## config.mk

```make
export PLATFORM = asap7
export DESIGN_NAME = upcounter_timer_ctrl
export DESIGN_NICKNAME = d
export VERILOG_FILES = /design/src/rtl/upcounter_timer_ctrl.sv
export SDC_FILE = /design/constraint.sdc
export NUM_CORES = 1
export LEC_CHECK = 0
export BUFFER_PORTS_ARGS = -buffer_cell BUFx2_ASAP7_75t_R
export CAP_MARGIN = 20
export CORE_MARGIN = 2
export CORE_UTILIZATION = 56
export CORNER = TC
export DETAILED_ROUTE_END_ITERATION = 8
export PLACE_DENSITY = 0.81
export SYNTH_ARGS = -nofsm -noshare
export SYNTH_HDL_FRONTEND = slang
export SYNTH_SLANG_ARGS = --single-unit
```

## constraint.sdc

```tcl
# times in ps, capacitances in fF
create_clock -name clk -period 315 [get_ports clk]
set_clock_uncertainty 5 [all_clocks]
set_input_delay 78.75 -clock clk [delete_from_list [all_inputs] [get_ports clk]]
set_output_delay 78.75 -clock clk [all_outputs]
set_load 2 [all_outputs]
```

## src/rtl/upcounter_timer_ctrl.sv

```systemverilog
`default_nettype none
// ============================================================================
// Module   : upcounter_timer_ctrl
// Purpose  : Programmable interval timer. A prescaler chain produces a tick
//            every (prescale+1) clocks. Each tick advances a ripple-enable
//            binary up-counter. When a tick arrives while count equals the
//            latched period, the controller pulses done and reloads the
//            count to 0. It then either keeps running (auto-reload) or
//            returns to IDLE (one-shot).
// Ports    : clk        - system clock, rising edge
//            rst        - asynchronous active-low reset
//            start      - pulse: (re)start, latch period/prescale/oneshot
//            stop       - pulse: return to IDLE, clear counts
//            pause      - level: freeze counting while high
//            oneshot    - 1 = stop after first match, 0 = auto-reload
//            period     - terminal count compared against count
//            prescale   - tick every prescale+1 clocks
//            count      - current main count
//            busy       - high in RUN or PAUSE
//            done       - one-cycle registered pulse on period match
//            state      - FSM encoding (IDLE=00, RUN=01, PAUSE=10)
//            cap_strobe / cap_value / cap_valid - count capture, present
//            only when UPCOUNTER_TIMER_CAPTURE_EN is defined
// Options  : UPCOUNTER_TIMER_CAPTURE_EN enables the capture register
// Revision : 1.0 - initial release
// ============================================================================
module upcounter_timer_ctrl #(
    parameter int BITS     = 8,
    parameter int PRE_BITS = 4
) (
    input  logic                clk,
    input  logic                rst,
    input  logic                start,
    input  logic                stop,
    input  logic                pause,
    input  logic                oneshot,
    input  logic [BITS-1:0]     period,
    input  logic [PRE_BITS-1:0] prescale,
`ifdef UPCOUNTER_TIMER_CAPTURE_EN
    input  logic                cap_strobe,
    output logic [BITS-1:0]     cap_value,
    output logic                cap_valid,
`endif
    output logic [BITS-1:0]     count,
    output logic                busy,
    output logic                done,
    output logic [1:0]          state
);

    typedef enum logic [1:0] {
        IDLE  = 2'b00,
        RUN   = 2'b01,
        PAUSE = 2'b10
    } state_t;

    state_t              r_state;
    logic [BITS-1:0]     r_count;
    logic [PRE_BITS-1:0] r_pre;
    logic [BITS-1:0]     r_period_l;
    logic [PRE_BITS-1:0] r_prescale_l;
    logic                r_oneshot_l;
    logic                r_done;

    logic                w_tick;
    logic                w_match;
    logic [BITS-1:0]     w_cnt_tgl;
    logic [BITS-1:0]     w_count_inc;
    logic [PRE_BITS-1:0] w_pre_tgl;
    logic [PRE_BITS-1:0] w_pre_inc;

    assign w_tick  = (r_pre == r_prescale_l);
    assign w_match = w_tick && (r_count == r_period_l);

    // Main count: bit i toggles when the tick enable is present and every
    // lower bit is 1 (ripple enable chain).
    genvar gi;
    generate
        for (gi = 0; gi < BITS; gi++) begin : g_cnt
            if (gi == 0) begin : g_lsb
                assign w_cnt_tgl[gi] = w_tick;
            end else begin : g_upper
                assign w_cnt_tgl[gi] = w_cnt_tgl[gi-1] & r_count[gi-1];
            end
        end
        // Prescaler: same chain with the enable tied high.
        for (gi = 0; gi < PRE_BITS; gi++) begin : g_pre
            if (gi == 0) begin : g_lsb
                assign w_pre_tgl[gi] = 1'b1;
            end else begin : g_upper
                assign w_pre_tgl[gi] = w_pre_tgl[gi-1] & r_pre[gi-1];
            end
        end
    endgenerate

    assign w_count_inc = r_count ^ w_cnt_tgl;
    assign w_pre_inc   = r_pre ^ w_pre_tgl;

    always_ff @(posedge clk or negedge rst) begin
        if (!rst) begin
            r_state      <= IDLE;
            r_count      <= '0;
            r_pre        <= '0;
            r_period_l   <= '0;
            r_prescale_l <= '0;
            r_oneshot_l  <= 1'b0;
            r_done       <= 1'b0;
        end else begin
            r_done <= 1'b0;
            case (r_state)
                IDLE: begin
                    if (stop) begin
                        r_count <= '0;
                        r_pre   <= '0;
                    end else if (start) begin
                        r_period_l   <= period;
                        r_prescale_l <= prescale;
                        r_oneshot_l  <= oneshot;
                        r_count      <= '0;
                        r_pre        <= '0;
                        r_state      <= RUN;
                    end
                end
                RUN, PAUSE: begin
                    if (stop) begin
                        r_count <= '0;
                        r_pre   <= '0;
                        r_state <= IDLE;
                    end else if (start) begin
                        // Restart wins over any match in this cycle.
                        r_period_l   <= period;
                        r_prescale_l <= prescale;
                        r_oneshot_l  <= oneshot;
                        r_count      <= '0;
                        r_pre        <= '0;
                        r_state      <= RUN;
                    end else if (pause) begin
                        r_state <= PAUSE;
                    end else begin
                        // Leaving PAUSE counts in the same cycle, so the
                        // shift equals the number of cycles pause was high.
                        r_state <= RUN;
                        if (w_tick) begin
                            r_pre <= '0;
                            if (w_match) begin
                                r_count <= '0;
                                r_done  <= 1'b1;
                                if (r_oneshot_l) begin
                                    r_state <= IDLE;
                                end
                            end else begin
                                r_count <= w_count_inc;
                            end
                        end else begin
                            r_pre <= w_pre_inc;
                        end
                    end
                end
                default: begin
                    // Illegal encoding 2'b11 recovers to IDLE.
                    r_state <= IDLE;
                    r_count <= '0;
                    r_pre   <= '0;
                end
            endcase
        end
    end

`ifdef UPCOUNTER_TIMER_CAPTURE_EN
    logic [BITS-1:0] r_cap_value;
    logic            r_cap_valid;

    // Captures the pre-reload count, so a strobe on a match returns period.
    always_ff @(posedge clk or negedge rst) begin
        if (!rst) begin
            r_cap_value <= '0;
            r_cap_valid <= 1'b0;
        end else if (start) begin
            r_cap_value <= '0;
            r_cap_valid <= 1'b0;
        end else if (cap_strobe && (r_state == RUN || r_state == PAUSE)) begin
            r_cap_value <= r_count;
            r_cap_valid <= 1'b1;
        end
    end

    assign cap_value = r_cap_value;
    assign cap_valid = r_cap_valid;
`endif

    assign count = r_count;
    assign busy  = (r_state != IDLE);
    assign done  = r_done;
    assign state = r_state;

endmodule
`default_nettype wire

```

After elaboration in Yosys (flattened, before gate mapping)
Cells that the tools add are included.

storage, ports and cells
  register bits = 28
  output and inout bits = 12

operators by class
  equality and inequality tests = 9
  multiplexer cells = 30
  bitwise operators = 12
  reductions and logical operators = 9

operator list
  operator              count
  $mux W8               7
  $mux W4               6
  $pmux W8 S2           1
  $mux W2               5
  $and A1 B1 Y1         9
  $mux W1               9
  $eq A8 B8 Y1          1
  $ne A4 B4 Y1 const B  2
  $pmux W4 S2           1
  $xor A8 B8 Y8         1
  $reduce_and A3 Y1     2
  $eq A4 B4 Y1          1
  $ne A2 B2 Y1 const B  2
  $pmux W2 S2           1
  $reduce_and A2 Y1     2
  $xor A4 B4 Y4         1
  $ne A3 B3 Y1 const B  1
  $reduce_or A3 Y1      1
  $eq A2 B1 Y1 const B  1
  $eq A2 B2 Y1 const B  1
  $logic_not A2 Y1      1
  $reduce_bool A2 Y1    1
  $reduce_or A2 Y1      1
  $logic_and A1 B1 Y1   1
  $not A1 Y1            1

Longest topological paths before layout
  word-level depth = 15
  gate-level depth with buffers = 6
  depth with buffers taken out = 5

Worst setup path after synthesis
Ideal clock, no wire load.

  path type = reg-to-reg
  start = register r_pre[0]
  end = register r_count[6], in the netlist count[6]
  arrival time = 255.7 ps
  data required time = 290.0 ps
  path slack = 34.2 ps
  stages on the path, launching flop included = 6
  buffers on the path = 0
  clock period less this slack = 280.8 ps
  path through = DFFASRHQNx1 XOR2x1 OR4x2 OR4x1 OAI21x1 AND3x2

between the ends
  longest elaborated chain between the ends = 14

RTL lines
  element                      line  text
  from (decl)                  58    logic [PRE_BITS-1:0] r_pre;
  from (signal assigned)       154   r_pre <= w_pre_inc;
  $eq A4 B4 Y1 (*)             71    assign w_tick = (r_pre == r_prescale_l);
  $and A1 B1 Y1 (6 in series)  82    assign w_cnt_tgl[gi] = w_cnt_tgl[gi-1] & r_count[gi-1];
  $xor A8 B8 Y8                95    assign w_count_inc = r_count ^ w_cnt_tgl;
  $mux W8                      144   if (w_match) begin
  $mux W8                      142   if (w_tick) begin
  $mux W8                      136   end else if (pause) begin
  $mux W8                      128   end else if (start) begin
  $mux W8                      124   if (stop) begin
  $pmux W8 S2                  109   case (r_state)
  to (signal assigned)         151   r_count <= w_count_inc;
  to (decl)                    57    logic [BITS-1:0] r_count;

Mark *: on every way between the ends. The rest lies on a longest branch, timed or not. The select of a mux whose other input is x is not followed.
A chain may end at the register's enable or synchronous reset.

Final worst setup path
  start = register r_pre[2]
  end = register r_count[6], in the netlist count[6]

The elaborated chain is that of the path after synthesis.

==> flow_summary.yaml <==
critical_path:
  worstPathArrival_ps: 325
  r2r_end: "count[6]$_DFFE_PN0P_"
  path_cells: "XOR2x1 > OR4x2 > OR4x1 > OAI21x1 > AND3x2"
  end_kind: "flop"
  r2r_cells: 5
  critical-path-slowest-cell: "DFFASRHQNx1"
  rrSetupSlack_ps: 21
  r2r_start: "r_pre[2]$_DFFE_PN0P_"
  worstPathRequired_ps: 346
  worst-setup-path-type: "reg -> reg"
  cp_max_fo: 7
  cpPeakStageDelay_ps: 86
  startpoint_type: "flop"
cells_and_area:
  fin_util: 0.7269
  antennaDiodeCount: 0
  final_cells: 238
  final_nets: 213
  fillers: 191
  syn_to_final_growth_pct: 22.92
  drive_above_1_share: 0.3557
synth:
  synth_top_area_cell: "DFFASRHQNx1"
  synth_comb_area_leader: "simple AND/OR/NAND/NOR gates"
  yosysMostFrequentCell: "DFFASRHQNx1"
  yosys.area_share.simple: 0.2136
  synth_compound_area_frac: 0.1034
  synth_xor_area_frac: 0.1442
  netlist_area_um2: 21.43
  yosysSeqAreaShare: 0.4952
  netlist_top_cells_area: "DFFASRHQNx1 (50%), XOR2x2 (9.7%), AO21x1 (6.1%)"
  yosysWarnings: 1
  async_reset_ff_frac: 1.000
  synth_flop_cell: "DFFASRHQNx1"
  synthDominantCellAreaShare: 0.4952
  synth-seq-cells: 28
  yosys-top-cells-count: "DFFASRHQNx1 (28), AO21x1 (15), NOR2x1 (15), INVx1 (14), XOR2x2 (13)"
  avgSynthCellArea_um2: 0.1588
  netlist-cell-type-count: 25
  synthCells: 135
  yosys.area_share.adder: 0.006122
timing:
  worst_slack_ps: 21.20
  hold_ws_ps: 31.52
  max-slew-margin-rel: 0.6171
  final-hold-violation-count: 0
  rsz0062_at_grt: "no"
  setup_viol_count_final: 0
  worstMarginPinSlew_ps: 122.5
  fmax_ghz: 3.404
  fin_tns_setup_ps: 0
  drv_slew: 0
  finalCritPeriodShare: 0.9327
  finalCriticalPeriod_ps: 293.8
clocking:
  cts_root_buffer: "BUFx2"
  ctsResizeCount: 0
  clk_latency_ps: 51
  clk_pin_slew_ps: 45
  post_cts.repair.setup_buffers: 0
  cts.sinks: 28
  hold_buffers: 0
  cts_made_buffers: 3
  clockBufferDepth: 2
  cts_tree: "built"
  htreeDepth: 1
floorplan:
  dieWidth_um: 10.19
  row_count: 22
  die_area_um2: 103.8
  start_util: 0.5913
  die_y_um: 10.19
  core_area_um2: 36.25
  ioPinCount: 30
routing:
  vias: 1391
  wl_m3_um: 173
  route.m4.wl_um: 41
  drc: 0
  wl_per_cell_um: 1.529
  route.layer.m2.wl_um: 138
  drtAntennaViolNets: 0
  vias_per_cell: 5.845
  wl_um: 364
  detail_route.iter0.violations: 50
  drt_pass1_iterations: 3
grt:
  grt.total_usage: 0.04564
  grt_pass1_vias: 1355
  overflow: 0
  grt_pass1_wl_um: 615
  grt_start_max_net_pins: 29
place:
  gp_congestion: 0.5006
  place_ws_ps: 27.87
  post-place-cells: 234
  place_hpwl_um: 299.7
  io_buffers: 29
pwr:
  irDropWorstVdd_mv: 2.829
  power_density_mw_per_mm2: 6956
  leakage_nw: 17.76
hold_path:
  worst_hold_path_type: "in -> async"
job:
  drv_cap: 0
status:
  status: "finished, final reports clean"
-- cell usage in the layout, fill, tap and decap left out, drive strengths merged --
| cell type | instances |
|---|---|
| OA211 | 1 |
| INV | 14 |
| AOI21 | 1 |
| NOR2 | 15 |
| NAND2 | 2 |
| XOR2 | 15 |
| OR2 | 1 |
| OR4 | 7 |
| OA21 | 1 |
| DFFASRHQN | 28 |
| BUF | 34 |
| AND2 | 9 |
| OAI21 | 4 |
| OR3 | 6 |
| XNOR2 | 4 |
| AND3 | 7 |
| AO21 | 16 |
| TIEHI | 28 |
| MAJ | 1 |
-- power by group --
group	internal (mW)	total (mW)	switching [mW]
clock	0.0206	0.0504	0.0299
combinational	0.0251	0.0456	0.0205
sequential	0.0796	0.0872	0.00762
total	0.125	0.183	0.0580
-- worst max-delay path by stage --
stage | start | endpoint | cells after the start | slack [ps]
2_1_floorplan | r_pre[0]$_DFFE_PN0P_ | count[6]$_DFFE_PN0P_ | 5 | 34
3_3_place_gp | r_pre[2]$_DFFE_PN0P_ | count[6]$_DFFE_PN0P_ | 5 | 35
3_5_place_dp | r_pre[2]$_DFFE_PN0P_ | count[6]$_DFFE_PN0P_ | 5 | 28
4_1_cts | r_pre[2]$_DFFE_PN0P_ | count[6]$_DFFE_PN0P_ | 5 | 21
5_1_grt | r_pre[2]$_DFFE_PN0P_ | count[6]$_DFFE_PN0P_ | 5 | 17
6_report | r_pre[2]$_DFFE_PN0P_ | count[6]$_DFFE_PN0P_ | 5 | 21
-- layout make-up --
cell class	count	area (µm²)	area share
Clock buffer	4	0.3937	0.01494
Timing Repair Buffer	30	2.202	0.08356
Inverter	14	0.6124	0.02324
Sequential cell	28	10.61	0.4029
Tie cell	28	1.225	0.04649
Tap cell	44	1.283	0.04870
Multi-Input combinational cell	90	10.02	0.3802
-- layer usage --
| layer | vias to the layer above | track usage | part of all wire |
|---|---|---|---|
| M1 | 526 | - | - |
| M2 | 755 | 0.09495 | 0.38 |
| M3 | 93 | 0.09035 | 0.48 |
| M4 | 17 | 0.02320 | 0.11 |
| M5 | 0 | 0.01442 | 0.030 |
| M6 | 0 | 0 | 0 |
| M7 | - | 0 | 0 |
-- critical path: cells and delay by family, from the launching register on --
kind / cells / cell delay, ps
AND/OR/NAND/NOR: 3 / 136
flip-flops: 1 / 86
XOR/XNOR: 1 / 35
AO/OA/AOI/OAI: 1 / 16
-- per-stage QoR --
stage                     power, mW  instance area (µm²)
after CTS                    0.1841                26.35
after global routing         0.1891                26.35
after floorplan              0.1250                22.61
after detailed placement     0.1355                25.95
final                        0.1833                26.35
after global placement       0.1348                25.95
-- kinds of logic after synthesis --
| group | after synthesis |
|---|---|
| AOI/OAI and AO/OA | 23 |
| xor gates and xnor gates | 19 |
| adders and majority gates | 1 |
| buffers and inverters | 16 |
| DFF | 28 |
| other | 1 |
| and+or+nand+nor | 47 |
-- flip-flops by register name, indices dropped and copies added, names as in the netlist --
name	flops
count	8
done	1
r_oneshot_l	1
r_period_l	8
r_pre	4
r_prescale_l	4
state	2
Power figures use the tool's default switching activity.
